## config.mk

```make
export PLATFORM = ihp-sg13g2
export DESIGN_NAME = control_unit
export DESIGN_NICKNAME = d
export VERILOG_FILES = /design/src/rtl/control_unit.sv
export SDC_FILE = /design/constraint.sdc
export NUM_CORES = 1
export LEC_CHECK = 0
export ABC_AREA = 1
export BUFFER_PORTS_ARGS = -buffer_cell sg13g2_buf_2
export CELL_PAD_IN_SITES_DETAIL_PLACEMENT = 1
export CELL_PAD_IN_SITES_GLOBAL_PLACEMENT = 2
export CORE_AREA = 18 18 81 84
export DETAILED_ROUTE_END_ITERATION = 8
export DIE_AREA = 0 0 99 102
export PLACE_DENSITY_LB_ADDON = 0.05
export SYNTH_ARGS = -nofsm -noshare
export SYNTH_HDL_FRONTEND = slang
export SYNTH_SLANG_ARGS = --single-unit
```

## constraint.sdc

```tcl
create_clock -name clk -period 0.98 [get_ports clk]
set_input_delay 0.196 -clock clk [delete_from_list [all_inputs] [get_ports clk]]
set_output_delay 0.196 -clock clk [all_outputs]
set_load 0.02 [all_outputs]
```

## src/rtl/control_unit.sv

```systemverilog
// K&S processor control FSM: fetch, decode, one execute cycle.
// Define KS_BOV_SIGNED_EN to make I_BOV/I_BNOV test signed_overflow.
package k_and_s_pkg;
  typedef enum logic [3:0] {
    I_NOP    = 4'd0,
    I_LOAD   = 4'd1,
    I_STORE  = 4'd2,
    I_MOVE   = 4'd3,
    I_ADD    = 4'd4,
    I_SUB    = 4'd5,
    I_AND    = 4'd6,
    I_OR     = 4'd7,
    I_BRANCH = 4'd8,
    I_BZERO  = 4'd9,
    I_BNZERO = 4'd10,
    I_BNEG   = 4'd11,
    I_BNNEG  = 4'd12,
    I_BOV    = 4'd13,
    I_BNOV   = 4'd14,
    I_HALT   = 4'd15
  } decoded_instruction_type;
endpackage

module control_unit
  import k_and_s_pkg::*;
(
  input  logic                    clk,
  input  logic                    rst_n,
  input  decoded_instruction_type decoded_instruction,
  input  logic                    zero_op,
  input  logic                    neg_op,
  input  logic                    unsigned_overflow,
  input  logic                    signed_overflow,
  output logic                    branch,
  output logic                    pc_enable,
  output logic                    ir_enable,
  output logic                    addr_sel,
  output logic                    c_sel,
  output logic [1:0]              operation,
  output logic                    write_reg_enable,
  output logic                    flags_reg_enable,
  output logic                    ram_write_enable,
  output logic                    halt
);

  typedef enum logic [2:0] {
    S_FETCH  = 3'd0,
    S_DECODE = 3'd1,
    S_LOAD   = 3'd2,
    S_STORE  = 3'd3,
    S_ALU    = 3'd4,
    S_BRANCH = 3'd5,
    S_HALT   = 3'd6
  } state_t;

  state_t r_state;
  state_t w_next;
  logic   w_ovf;
  logic   w_unused;

`ifdef KS_BOV_SIGNED_EN
  assign w_ovf    = signed_overflow;
  assign w_unused = unsigned_overflow;
`else
  assign w_ovf    = unsigned_overflow;
  assign w_unused = signed_overflow;
`endif

  always_ff @(posedge clk) begin
    if (!rst_n) r_state <= S_FETCH;
    else        r_state <= w_next;
  end

  always_comb begin
    w_next           = S_FETCH;
    branch           = 1'b0;
    pc_enable        = 1'b0;
    ir_enable        = 1'b0;
    addr_sel         = 1'b0;
    c_sel            = 1'b0;
    operation        = 2'b00;
    write_reg_enable = 1'b0;
    flags_reg_enable = 1'b0;
    ram_write_enable = 1'b0;
    halt             = 1'b0;
    unique case (r_state)
      S_FETCH: begin
        addr_sel  = 1'b1;
        ir_enable = 1'b1;
        w_next    = S_DECODE;
      end
      S_DECODE: begin
        pc_enable = 1'b1;
        case (decoded_instruction)
          I_LOAD:   w_next = S_LOAD;
          I_STORE:  w_next = S_STORE;
          I_MOVE,
          I_ADD,
          I_SUB,
          I_AND,
          I_OR:     w_next = S_ALU;
          I_BRANCH: w_next = S_BRANCH;
          I_BZERO:  w_next = zero_op  ? S_BRANCH : S_FETCH;
          I_BNZERO: w_next = !zero_op ? S_BRANCH : S_FETCH;
          I_BNEG:   w_next = neg_op   ? S_BRANCH : S_FETCH;
          I_BNNEG:  w_next = !neg_op  ? S_BRANCH : S_FETCH;
          I_BOV:    w_next = w_ovf    ? S_BRANCH : S_FETCH;
          I_BNOV:   w_next = !w_ovf   ? S_BRANCH : S_FETCH;
          I_HALT:   w_next = S_HALT;
          default:  w_next = S_FETCH;
        endcase
      end
      S_LOAD: begin
        c_sel            = 1'b1;
        write_reg_enable = 1'b1;
      end
      S_STORE: begin
        ram_write_enable = 1'b1;
      end
      S_ALU: begin
        write_reg_enable = 1'b1;
        flags_reg_enable = 1'b1;
        case (decoded_instruction)
          I_AND:   operation = 2'b01;
          I_OR:    operation = 2'b10;
          I_SUB:   operation = 2'b11;
          // MOVE is a|a and must not disturb the flags
          I_MOVE: begin
            operation        = 2'b10;
            flags_reg_enable = 1'b0;
          end
          default: operation = 2'b00;
        endcase
      end
      S_BRANCH: begin
        pc_enable = 1'b1;
        branch    = 1'b1;
      end
      S_HALT: begin
        halt   = 1'b1;
        w_next = S_HALT;
      end
      default: w_next = S_FETCH;
    endcase
    if (!rst_n) begin
      branch           = 1'b0;
      pc_enable        = 1'b0;
      ir_enable        = 1'b0;
      addr_sel         = 1'b0;
      c_sel            = 1'b0;
      operation        = 2'b00;
      write_reg_enable = 1'b0;
      flags_reg_enable = 1'b0;
      ram_write_enable = 1'b0;
      halt             = 1'b0;
    end
  end

endmodule

```

== Word-level counts from Yosys, hierarchy flattened ==
Index checks and enable logic that the tools add are counted.
Cells by class
  div/mod/pow operators: 0
  reduce and logical (&&, ||, !) cells: 5
  $add $sub $neg: 0
  order comparisons: 0
  multiply operators: 0
  bitwise gates (word level): 0
  eq/ne operators: 21
  shift-type cells: 0
  multiplexer cells: 28
Operators by type and width (number)
  $pmux 3 s11: 1
  $eq 4x4->1 const B: 8
  $mux 3: 6
  $mux 1: 17
  $eq 4x3->1 const B: 4
  $eq 3x3->1 const B: 3
  $pmux 3 s3: 1
  $eq 4x2->1 const B: 2
  $eq 3x2->1 const B: 2
  $pmux 2 s3: 1
  $reduce_or 2->1: 3
  $reduce_or 5->1: 1
  $eq 4x1->1 const B: 1
  $mux 2: 2
  $eq 3x1->1 const B: 1
  $logic_not 3->1: 1
Storage, ports and cells
  input port bits: 10
  memory bits (writable): 0
  word-level logic and storage cells: 55
  output and inout port bits: 11
  bits in registers: 3
  bits in latches: 0
  bits in read-only memories: 0
  memories kept: 0

== Logic depth before layout (Yosys ltp) ==
Gate-level depths: netlist of run 1.
  word-level depth: 5
  gate-level depth with buffers: 8

== Worst setup path before layout of run 1 ==
OpenSTA, ideal clock, no wires.
  kind: reg-to-output
  from: reg r_state[1]
  to: out operation[1]
  buffers on the path: 0
  arrival time: 0.665 ns
  path slack: 0.119 ns
  required time: 0.784 ns
  stages on the path, launching flop included: 4
  cells stage by stage: dfrbpq_1 -> nor2_1 -> nand3_1 -> nor3_1
On the way
  longest elaborated chain between the ends: 3
RTL lines
  start: declaration: RTL line 56  | state_t r_state;
  start signal: assignment: RTL line 71  | else r_state <= w_next;
  $eq 3x3->1: RTL line 86  | unique case (r_state)
  $mux 2: RTL line 86
  $mux 2: RTL line 145  | if (!rst_n) begin
  end: declaration: RTL line 39  | output logic [1:0] operation,
Every way passes these cells.

== Final worst setup path of run 1 ==
  from: reg r_state[0]
  to: out write_reg_enable
On the way
  longest elaborated chain between the ends: 4
RTL lines
  $eq 3x3->1 / $eq 3x2->1 (equally long branches): RTL line 86
  $reduce_or 2->1 (no line) *
  $mux 1 *: RTL line 86
  $mux 1 *: RTL line 145
  end: declaration: RTL line 40  | output logic write_reg_enable,
Mark *: on every way between the ends. The rest lies on a longest branch, timed or not.

==> summary.md, run 1 <==
| Metric | Value |
|---|---|
| Final setup vio count | 0 |
| CTS root buffer | buf_2 |
| Max Slew Vio Count | 0 |
| Tapcell Cnt | 0 |
| Clock skew | approximately 0.0023 ns |
| Main synth FF type | dfrbpq_1 |
| Critical path peak fanout | 2 |
| Status | finished, final reports clean |
| PortBufs | 19 |
| Hold Crit Class | in -> reg |
| Length of routed wiring on Metal2 | about 1.1 mm |
| Post-synth top area cell | dfrbpq_1 |
| Syn Inst Count | a little over 60 |
| Fmax | 1040 MHz |
| Post-route ant nets | 0 |
| Post-route DRC | 0 |
| Data arrival time of the critical path | 0.77 ns |
| Max reg flops | 3 |
| CTS Buf Count | 3 |
| Cell Area, Synth | about 630 µm² |
| Fin nets | roughly 110 |
| Share of layout cells above drive strength 1 | 0.386 |
| Initial core utilization | 0.157 |
| Final Non-Filler Cells | 101 |
| Sequential share of the synthesized area | 0.234 |
| Clk slew on worst S/H paths | 0.03 ns |
| Yosys reg bits | 3 |
| DRT Wirelength | ~1.9 mm |
| Placed Cells | 87 |
| Worst-margin pin slew | 0.160 ns |
| Syn avg cell area | 10.3 µm² |
| Distinct cells, synth | 18 |
| Ant diodes | 0 |
| Register with the most flip-flops | r_state |
| I/O pins | 21 |
| Crit path cell chain | buf_8 > inv_8 > nand2_2 > buf_2 > o21ai_1 > buf_2 |
| Slowest CP cell | dfrbpq_2 |
| Via count | about 460 |
| Clock sink total | 3 |
| H-tree depth | 1 |
| Vias/cell | 4.59 |
| Die width | approximately 100 µm |
| Critical Path Start Type | flop |
| Layout area overhead | 63.3% |
| CTS Buffer Depth | 2 |
| VDD IR-drop max | 2.72 mV |
| Post-synth top area share | 0.234 |
| Power per cell area | ~420 nW/µm² |
| Drt first-iter violations | 13 |
| Routability cong. | around 0.45 |
| Leading post-synthesis cells by cell area | dfrbpq_1 23%, nand2_1 14%, nor2_1 12% |
| Synth Warn # | 1 |
| CP dominant cell by count | buf_2 |
| Slew margin rel. | 0.936 |
| FP Rows | 17 |
| Antenna violations before repair | 0 |
| Final instance area | 1030 µm² |
| Dpl hpwl | 1.59 mm |
| RSZ-0062 raised after global routing | yes |
| CP Class | reg -> out |
| Placed cell areas | 851 µm² |
| Capturing element type of the critical path | output pin |
| Max Cap Viol | 0 |
| Vias in the first global route | 540 |
| Minimum clock period | 0.965 ns |
| Die Y | between 100 and 150 µm |
| Total gr overflow | 0 |
| Metal3 WL | around 790 µm |
| Core area | 4010 µm² |
| Largest registers | r_state: 3 flops |
| WL/cell | approximately 19 µm |
| Die area | just over 10,000 µm² |
| Drt pass-1 iters | 2 |
| CP required | a little under 0.8 ns |
| Max incr delay on CP | 0.19 ns |
| Gr usage total | 0.0295 |
| Most common library cells after synthesis | 12 x nand2_1, 10 x nor2_1, 6 x inv_1 |
| Leakage | 179 nW |
| CTS tree | done |
| Max-fanout violation count | 0 |
| Most common cell in the netlist | nand2_1 |
| Largest net degree at the start of global routing | 6 |
| First-pass GRT wire length | 3.21 mm |
| Metal4 wire len | 0 µm |
| Fin. Hold Viols | 0 |
| Worst skew pair latency | 0.13 ns |
| Final cycle utilization of the critical path | 0.985 |
| Final Util | 0.256 |
-- cells in the final DEF, fill, tap and decap left out, types with 2 or more instances in the layout --
cell / netlist / final
buf_1: 1 / 12
o21ai_1: 3 / 3
nand2_1: 12 / 12
inv_1: 6 / 7
nor2_1: 10 / 9
nand3_1: 4 / 4
nor3_2: 1 / 2
tiehi: 1 / 3
buf_2: 0 / 23
nor2b_1: 2 / 2
buf_8: 0 / 2
a21oi_1: 5 / 4
and2_1: 3 / 3
dfrbpq_2: 0 / 2
nor2_2: 3 / 4
-- report_power, final --
part	switching (W)	internal [W]	total, W
clock network	0.0000368	0.0000626	0.0000996
logic	0.0000765	0.0000661	0.000143
registers	0.00000649	0.000181	0.000188
total	0.000120	0.000310	0.000430
-- what timing repair did --
action | 4_1_cts | 5_1_grt
setup buffers | 7 | 4
gates resized for setup | 7 | 4
pin swaps | 3 | 6
endpoints found under the setup margin | 6 | 11
hold buffers | 0 | 0
-- path summary, 6_finish.rpt --
| check | slack, ns | from | to | depth (start not counted) |
|---|---|---|---|---|
| worst max register to register | 0.13 | r_state[0]$_SDFF_PN0_ | r_state[2]$_SDFF_PN0_ | 9 |
| worst max-delay path | 0.01 | r_state[0]$_SDFF_PN0_ | write_reg_enable | 6 |
| worst min register to register | 0.43 | r_state[2]$_SDFF_PN0_ | r_state[0]$_SDFF_PN0_ | 3 |
| worst min-delay path | 0.36 | rst_n | r_state[0]$_SDFF_PN0_ | 5 |
-- cell families (layout without fill, tap and decap cells) --
logic type / Yosys count / after routing / synth area share
buffers and inverters: 10 / 48 / 0.110
AND/OR/NAND/NOR: 39 / 39 / 0.529
flip-flops: 3 / 3 / 0.234
other: 1 / 3 / 0.0116
AO/OA/AOI/OAI: 8 / 8 / 0.116
-- per-layer routing --
layer,track usage,share of wire
Metal2,0.0776,0.58
Metal3,0.0438,0.42
Metal4,0,0
Metal5,0,0
-- layout make-up --
type	count	area, µm²
Clock buffer	3	27.2
Timing Repair Buffer	35	330
Sequential cell	3	151
Inverter	9	68.9
Fill cell	335	2980
Multi-Input combinational cell	47	421
Tie cell	3	21.8
Clock inverter	1	5.44
-- critical path: cells and delay by family, from the launching register on --
kind                   cells  cell delay (ns)
AO/OA/AOI/OAI              1             0.09
AND/OR/NAND/NOR            1             0.05
flip-flops                 1             0.19
buffers and inverters      4             0.31
-- per-stage QoR --
stage / setup slack (ns) / hold slack [ns] / total power [W] / setup TNS, ns
after floorplan: 0.119 / 0.360 / 0.000250 / 0
final: 0.0147 / 0.362 / 0.000430 / 0
after CTS: -0.000555 / 0.372 / 0.000422 / -0.000555
after global placement: 0.0680 / 0.395 / 0.000303 / 0
after global routing: -0.0636 / 0.405 / 0.000462 / -0.344
after detailed placement: 0.0643 / 0.379 / 0.000302 / 0
No activity file was read; power rests on OpenSTA's default activity.
==> run 2, diff against run 1 <==
--- a/config.mk
+++ b/config.mk
@@ -7,8 +7,6 @@
 export LEC_CHECK = 0
 export ABC_AREA = 1
 export BUFFER_PORTS_ARGS = -buffer_cell sg13g2_buf_2
-export CELL_PAD_IN_SITES_DETAIL_PLACEMENT = 1
-export CELL_PAD_IN_SITES_GLOBAL_PLACEMENT = 2
 export CORE_AREA = 18 18 81 84
 export DETAILED_ROUTE_END_ITERATION = 8
 export DIE_AREA = 0 0 99 102
==> run 2 against run 1 <==
  * Setup slack improved by 0.0064 ns
  * Final area decreased by 0.18%
  * Final cell count is 2.0% lower
  * Count of clock-buffer cells in the layout did not move
  * Highest routed layer unchanged
  * Hold slack worse by 0.012 ns
  * Global-route usage fell by 0.27 points
  * Fmax grew 0.67%
==> summary.md, run 2 (synthesized netlist as in run 1, its figures left out) <==
| Metric | Value |
|---|---|
| Clock sink total | 3 (unchanged) |
| CP Class | reg -> out |
| Largest registers | r_state: 3 flops |
| VDD IR-drop max | 1.37 mV (-49%) |
| I/O pins | 21 (unchanged) |
| R2R Path Start | r_state[0]$_SDFF_PN0_ |
| Critical path peak fanout | 2 (unchanged) |
| HP Start | rst_n |
| Final worst slack | 0.0211 ns (+0.00643 ns) |
| Worst skew pair latency | 0.13 ns (about the same) |
| Worst reg2reg endpoint | r_state[1]$_SDFF_PN0_ |
| Ant diodes | 0 (unchanged) |
| Clock skew | 0.00173 ns (-0.000547 ns) |
| Most common cell after layout, fill and taps aside | buf_2 |
| Final Non-Filler Cells | 99 (-2.0%) |
| Crit path cell chain | buf_8 > inv_4 > nand2_2 > buf_1 > o21ai_1 > buf_2 |
| Die area | 10,100 µm² (unchanged) |
| Hold path depth | 5 (unchanged) |
| Fmax | 1040 MHz (+0.67%) |
| Routability cong. | 0.472 (+4.5%) |
| Placed Cells | 86 (-1.1%) |
| PortBufs | 19 (unchanged) |
| DRT Wirelength | 1.77 mm (-7.2%) |
| Max Cap Viol | 0 (unchanged) |
| WP buf/inv | 4 (unchanged) |
| Antenna violations before repair | 0 (unchanged) |
| Max incr delay on CP | 0.20 ns (about the same) |
| Register with the most flip-flops | r_state |
| Capturing element type of the critical path | output pin |
| FP Rows | 17 (unchanged) |
| Max Slew Vio Count | 0 (unchanged) |
| Post-place setup slack | 0.0739 ns (+0.00964 ns) |
| Hold Slack | 0.350 ns (-0.0122 ns) |
| WL/cell | 17.9 µm (-5.3%) |
| Drt pass-1 iters | 2 (unchanged) |
| Drt first-iter violations | 17 (+4) |
| Vias in the first global route | 492 (-8.9%) |
| Max-fanout violation count | 0 (unchanged) |
| Post-route DRC | 0 (unchanged) |
| Cts hold-fix bufs | 0 (unchanged) |
| R2r worst-path depth | 9 (unchanged) |
| H-tree depth | 1 (unchanged) |
| Clk slew on worst S/H paths | 0.03 ns (about the same) |
| First-pass GRT wire length | 2.85 mm (-11%) |
| Initial core utilization | 0.157 (unchanged) |
| Via count | 421 (-9.3%) |
| Commonest non-fill, non-tap cells in the layout | 21 x buf_2, 12 x nand2_1, 11 x buf_1 |
| Critical Path Start Type | flop |
| Worst-margin pin slew | 0.172 ns (+0.0116 ns) |
| Slew margin rel. | 0.931 (-0.00463) |
| Gr usage total | 0.0268 (-0.00271) |
| Hold Crit Class | in -> reg |
| Minimum clock period | 0.959 ns (-0.00643 ns) |
| Power per cell area | 412 nW/µm² (-1.7%) |
| Total gr overflow | 0 (unchanged) |
| Die Y | 102 µm (unchanged) |
| Data arrival time of the critical path | 0.76 ns (about the same) |
| Delay-heaviest family, CP | buffers and inverters |
| Dpl hpwl | 1.50 mm (-6.0%) |
| Max reg flops | 3 (unchanged) |
| CTS root buffer | buf_2 |
| Post-route ant nets | 0 (unchanged) |
| Vias/cell | 4.25 (-7.4%) |
| Final cycle utilization of the critical path | 0.978 (-0.00656) |
| CTS Buffer Depth | 2 (unchanged) |
| Fillers | 316 (-5.7%) |
| Share of layout cells above drive strength 1 | 0.404 (+0.0179) |
| Core area | 4010 µm² (unchanged) |
| CP required | 0.78 ns (about the same) |
| Fin. Hold Viols | 0 (unchanged) |
| Fin nets | 110 (-1.8%) |
| CTS Buf Count | 3 (unchanged) |
| Largest net degree at the start of global routing | 6 (unchanged) |
| Slowest CP cell | dfrbpq_2 |
| Die width | 99 µm (unchanged) |
| RSZ-0062 raised after global routing | yes |
| Hold Path End | r_state[0]$_SDFF_PN0_ |
| Status | finished, final reports clean |
| Leakage | 186 nW (+3.9%) |
| CTS tree | done |
| Final setup vio count | 0 (unchanged) |
| Worst R2R Setup Slack | 0.14 ns (about the same) |
| Tapcell Cnt | 0 (unchanged) |
| Total negative setup slack | 0 ns (unchanged) |
| Layout area overhead | 63.0% |
## run 2: worst max-delay path by stage
stage	slack, ns	to	from	cells after the start
2_1_floorplan	0.12	operation[1]	r_state[1]$_SDFF_PN0_	3
3_3_place_gp	0.08	operation[1]	r_state[0]$_SDFF_PN0_	4
3_5_place_dp	0.07	operation[1]	r_state[1]$_SDFF_PN0_	4
4_1_cts	-0.003	halt	r_state[0]$_SDFF_PN0_	7
5_1_grt	-0.05	halt	r_state[1]$_SDFF_PN0_	6
6_report	0.02	write_reg_enable	r_state[0]$_SDFF_PN0_	6
## run 2: cell type report
class	instances	area, µm²	area share
Clock buffer	3	27.2	0.0266
Clock inverter	1	5.44	0.00532
Inverter	9	61.7	0.0603
Multi-Input combinational cell	47	428	0.418
Sequential cell	3	151	0.147
Tie cell	3	21.8	0.0213
Timing Repair Buffer	33	328	0.321
## run 2: power by group
part           switching, W  internal [W]
clock             0.0000375     0.0000627
sequential       0.00000729      0.000181
combinational     0.0000719     0.0000610
## run 2: stage by stage
| step | util | power [W] | area [µm²] |
|---|---|---|---|
| floorplan | - | 0.000250 | 642 |
| global placement | 0.210 | 0.000301 | 844 |
| detailed placement | 0.210 | 0.000299 | 844 |
| CTS | 0.243 | 0.000423 | 974 |
| global route | 0.255 | 0.000456 | 1020 |
| finish | 0.255 | 0.000422 | 1020 |
## run 2: worst reg2reg max path, stage delays in order (launching register included)
cell	delay [ns]
dfrbpq_2	0.20
buf_8	0.08
inv_4	0.03
nand2_2	0.05
nor2_2	0.07
inv_2	0.04
nor2_2	0.08
buf_1	0.09
nor2_2	0.04
nor2_1	0.06
## run 2: timing repair
action                     in CTS  in global routing
pin swaps                       3                  6
setup buffers                   6                  3
cloned                          0                  0
setup endpoints to repair       6                 10
resized for setup               8                  4
hold endpoints to repair        0                  0
## run 2: layer usage
| metal | GRT usage | share of wire | up-vias | wire length [µm] |
|---|---|---|---|---|
| Metal3 | 0.0424 | 0.40 | 0 | 707 |
| Metal1 | - | - | 265 | - |
| Metal4 | 0 | 0 | 0 | 0 |
| Metal5 | 0 | 0 | - | 0 |
| Metal2 | 0.0672 | 0.60 | 156 | 1070 |
==> run 3, diff against run 2 <==
--- a/config.mk
+++ b/config.mk
@@ -6,7 +6,7 @@
 export NUM_CORES = 1
 export LEC_CHECK = 0
 export ABC_AREA = 1
-export BUFFER_PORTS_ARGS = -buffer_cell sg13g2_buf_2
+export BUFFER_PORTS_ARGS = -buffer_cell sg13g2_buf_4
 export CORE_AREA = 18 18 81 84
 export DETAILED_ROUTE_END_ITERATION = 8
 export DIE_AREA = 0 0 99 102
==> run 3 against run 2 <==
  * Critical path depth stayed put
  * Register-to-register slack worse by 0.02 ns
  * The flow now finishes with violations (negative setup slack)
  * Power is 2.2% higher
  * Combinational power is 7% higher
  * Global-route usage is 0.052 points higher
  * Clock power hardly changed
  * Critical endpoint unchanged
  * First-iteration DRC count grew to 2.9 times the previous value
==> summary.md, run 3 (synthesized netlist as in run 1, its figures left out) <==
| Metric | Value |
|---|---|
| Drt first-iter violations | 49 (+32) |
| Fin. Hold Viols | 0 (unchanged) |
| CTS root buffer | buf_2 |
| I/O pins | 21 (unchanged) |
| CP Class | reg -> out |
| Final instance area | 1080 µm² (+5.1%) |
| CTS tree | done |
| Share of layout cells above drive strength 1 | 0.453 (+0.0486) |
| Post-route DRC | 0 (unchanged) |
| Hold Crit Class | in -> reg |
| RSZ-0062 raised after global routing | yes |
| Drt pass-1 iters | 2 (unchanged) |
| P_int | 0.000314 W (+2.8%) |
| Clock skew | 0.00118 ns (-0.000550 ns) |
| Grt Metal4 use | 0 (unchanged) |
| Hold path depth | 5 (unchanged) |
| Leakage | 188 nW (+0.83%) |
| Max reg flops | 3 (unchanged) |
| Worst skew pair latency | 0.13 ns (about the same) |
| Minimum clock period | 0.988 ns (+0.0287 ns) |
| Final Non-Filler Cells | 95 (-4.0%) |
| Placed cell areas | 925 µm² (+9.7%) |
| Worst reg2reg endpoint | r_state[1]$_SDFF_PN0_ |
| Dpl hpwl | 1.43 mm (-4.6%) |
| Worst R2R Setup Slack | 0.12 ns (-0.02 ns) |
| Via count | 430 (+2.1%) |
| Max-fanout violation count | 0 (unchanged) |
| H-tree depth | 1 (unchanged) |
| Commonest non-fill, non-tap cells in the layout | 17 x buf_4, 11 x nand2_1, 7 x nor2_2, 7 x inv_1, 7 x buf_1 |
| VDD IR-drop max | 2.39 mV (+74%) |
| Cts hold-fix bufs | 0 (unchanged) |
| Data arrival time of the critical path | 0.79 ns (+0.03 ns) |
| Largest net degree at the start of global routing | 8 (+2) |
| Tapcell Cnt | 0 (unchanged) |
| Gr busiest metal | Metal2 |
| Hold Path End | r_state[0]$_SDFF_PN0_ |
| Final worst slack | -0.00761 ns (-0.0287 ns) |
| FP Rows | 17 (unchanged) |
| Initial core utilization | 0.157 (unchanged) |
| HP Start | rst_n |
| Placed Cells | 83 (-3.5%) |
| Fmax | 1010 MHz (-2.9%) |
| Vias/cell | 4.53 (+6.4%) |
| PortBufs | 19 (unchanged) |
| Vias in the first global route | 474 (-3.7%) |
| First-pass GRT wire length | 2.93 mm (+2.8%) |
| Total gr overflow | 0 (unchanged) |
| Post-route ant nets | 0 (unchanged) |
| Critical Path Start Type | flop |
| Fin nets | 106 (-3.6%) |
| Register with the most flip-flops | r_state |
| Die Y | 102 µm (unchanged) |
| Violated checks | negative setup slack |
| Routability cong. | 0.472 (-0.13%) |
| Status | finished with violations |
| Die width | 99 µm (unchanged) |
| R2R Path Start | r_state[0]$_SDFF_PN0_ |
| CP required | 0.78 ns (about the same) |
| Ant diodes | 0 (unchanged) |
| Gr usage total | 0.0273 (+0.000521) |
| CTS Buffer Depth | 2 (unchanged) |
| CTS Buf Count | 3 (unchanged) |
| Power per cell area | 401 nW/µm² (-2.8%) |
| WL/cell | 18.4 µm (+2.5%) |
| Core area | 4010 µm² (unchanged) |
| Clock sink total | 3 (unchanged) |
| Die area | 10,100 µm² (unchanged) |
| Final setup vio count | 1 (+1) |
| Total negative setup slack | -0.00761 ns (-0.00761 ns) |
| Max incr delay on CP | 0.19 ns (about the same) |
| Slowest CP cell | dfrbpq_2 |
| Metal3 GRT Util | 0.0420 (-0.000372) |
| Logic pwr share | 0.330 (+0.015) |
| Switching share of power | 0.272 (-0.00461) |
| Critical path peak fanout | 2 (unchanged) |
| Grt Metal2 use | 0.0701 (+0.00282) |
| Final cycle utilization of the critical path | 1.01 (+0.0293) |
| DRT Wirelength | 1.75 mm (-1.6%) |
| Clk slew on worst S/H paths | 0.03 ns (about the same) |
| Flop pwr share | 0.436 (-0.011) |
| Max Cap Viol | 0 (unchanged) |
| Slew margin rel. | 0.932 (about the same) |
| Max Slew Vio Count | 0 (unchanged) |
| Crit path cell chain | buf_2 > inv_4 > nand2_2 > buf_1 > o21ai_1 > buf_4 |
| Most common cell after layout, fill and taps aside | buf_4 |
| Worst-margin pin slew | 0.170 ns (-0.00166 ns) |
| Switching Power | 0.000117 W (+0.46%) |
| Capturing element type of the critical path | output pin |
| Largest registers | r_state: 3 flops |
| Antenna violations before repair | 0 (unchanged) |
| R2r worst-path depth | 9 (unchanged) |
| Layout area overhead | 71.4% |
| Clock share of power | 0.234 (-0.004) |
-- run 3: worst max path at each step --
stage	depth (start not counted)	endpoint	startpoint
6_report	6	write_reg_enable	r_state[0]$_SDFF_PN0_
5_1_grt	5	operation[1]	r_state[0]$_SDFF_PN0_
4_1_cts	5	write_reg_enable	r_state[0]$_SDFF_PN0_
3_5_place_dp	7	operation[0]	decoded_instruction[1]
3_3_place_gp	7	operation[0]	decoded_instruction[1]
2_1_floorplan	3	operation[1]	r_state[1]$_SDFF_PN0_
-- run 3: per-layer routing --
metal   part of all wire  routed length (µm)
Metal5                 0                   0
Metal4                 0                   0
Metal3              0.42                 735
Metal2              0.58                1010
-- run 3: power by group through the flow --
stage / clock, W / combinational, W / sequential (W)
floorplan: 0 / 0.0000637 / 0.000187
global placement: 0 / 0.000128 / 0.000186
detailed placement: 0 / 0.000127 / 0.000185
CTS: 0.000106 / 0.000132 / 0.000187
global route: 0.000117 / 0.000159 / 0.000189
finish: 0.000101 / 0.000142 / 0.000188
-- run 3: area by class of cell --
class | instances | area (µm²)
inverter | 9 | 61.7
timing repair buffer | 29 | 372
clock buffer | 3 | 27.2
sequential | 3 | 152
fill | 299 | 2930
multi-input combinational | 47 | 435
tie | 3 | 21.8
clock inverter | 1 | 5.44
-- run 3: timing repair --
action | 4_1_cts | 5_1_grt
setup buffers | 3 | 5
pin swaps | 6 | 4
setup endpoints to repair | 6 | 10
resized for setup | 6 | 8
-- run 3: per-stage QoR --
| stage | setup WS (ns) | power [W] | hold WS, ns | util |
|---|---|---|---|---|
| 3_5_place_dp | 0.0478 | 0.000312 | 0.380 | 0.231 |
| 3_3_place_gp | 0.0489 | 0.000314 | 0.393 | 0.231 |
| 2_1_floorplan | 0.119 | 0.000250 | 0.360 | - |
| 6_report | -0.00761 | 0.000431 | 0.324 | 0.268 |
| 5_1_grt | -0.0633 | 0.000465 | 0.338 | 0.268 |
| 4_1_cts | -0.0557 | 0.000425 | 0.330 | 0.249 |
-- run 3: worst max-delay path, delay by kind of cell (launching register included) --
kind / cells / cell delay (ns)
AND/OR/NAND/NOR: 1 / 0.05
AO/OA/AOI/OAI: 1 / 0.09
buffers and inverters: 4 / 0.33
flip-flops: 1 / 0.19
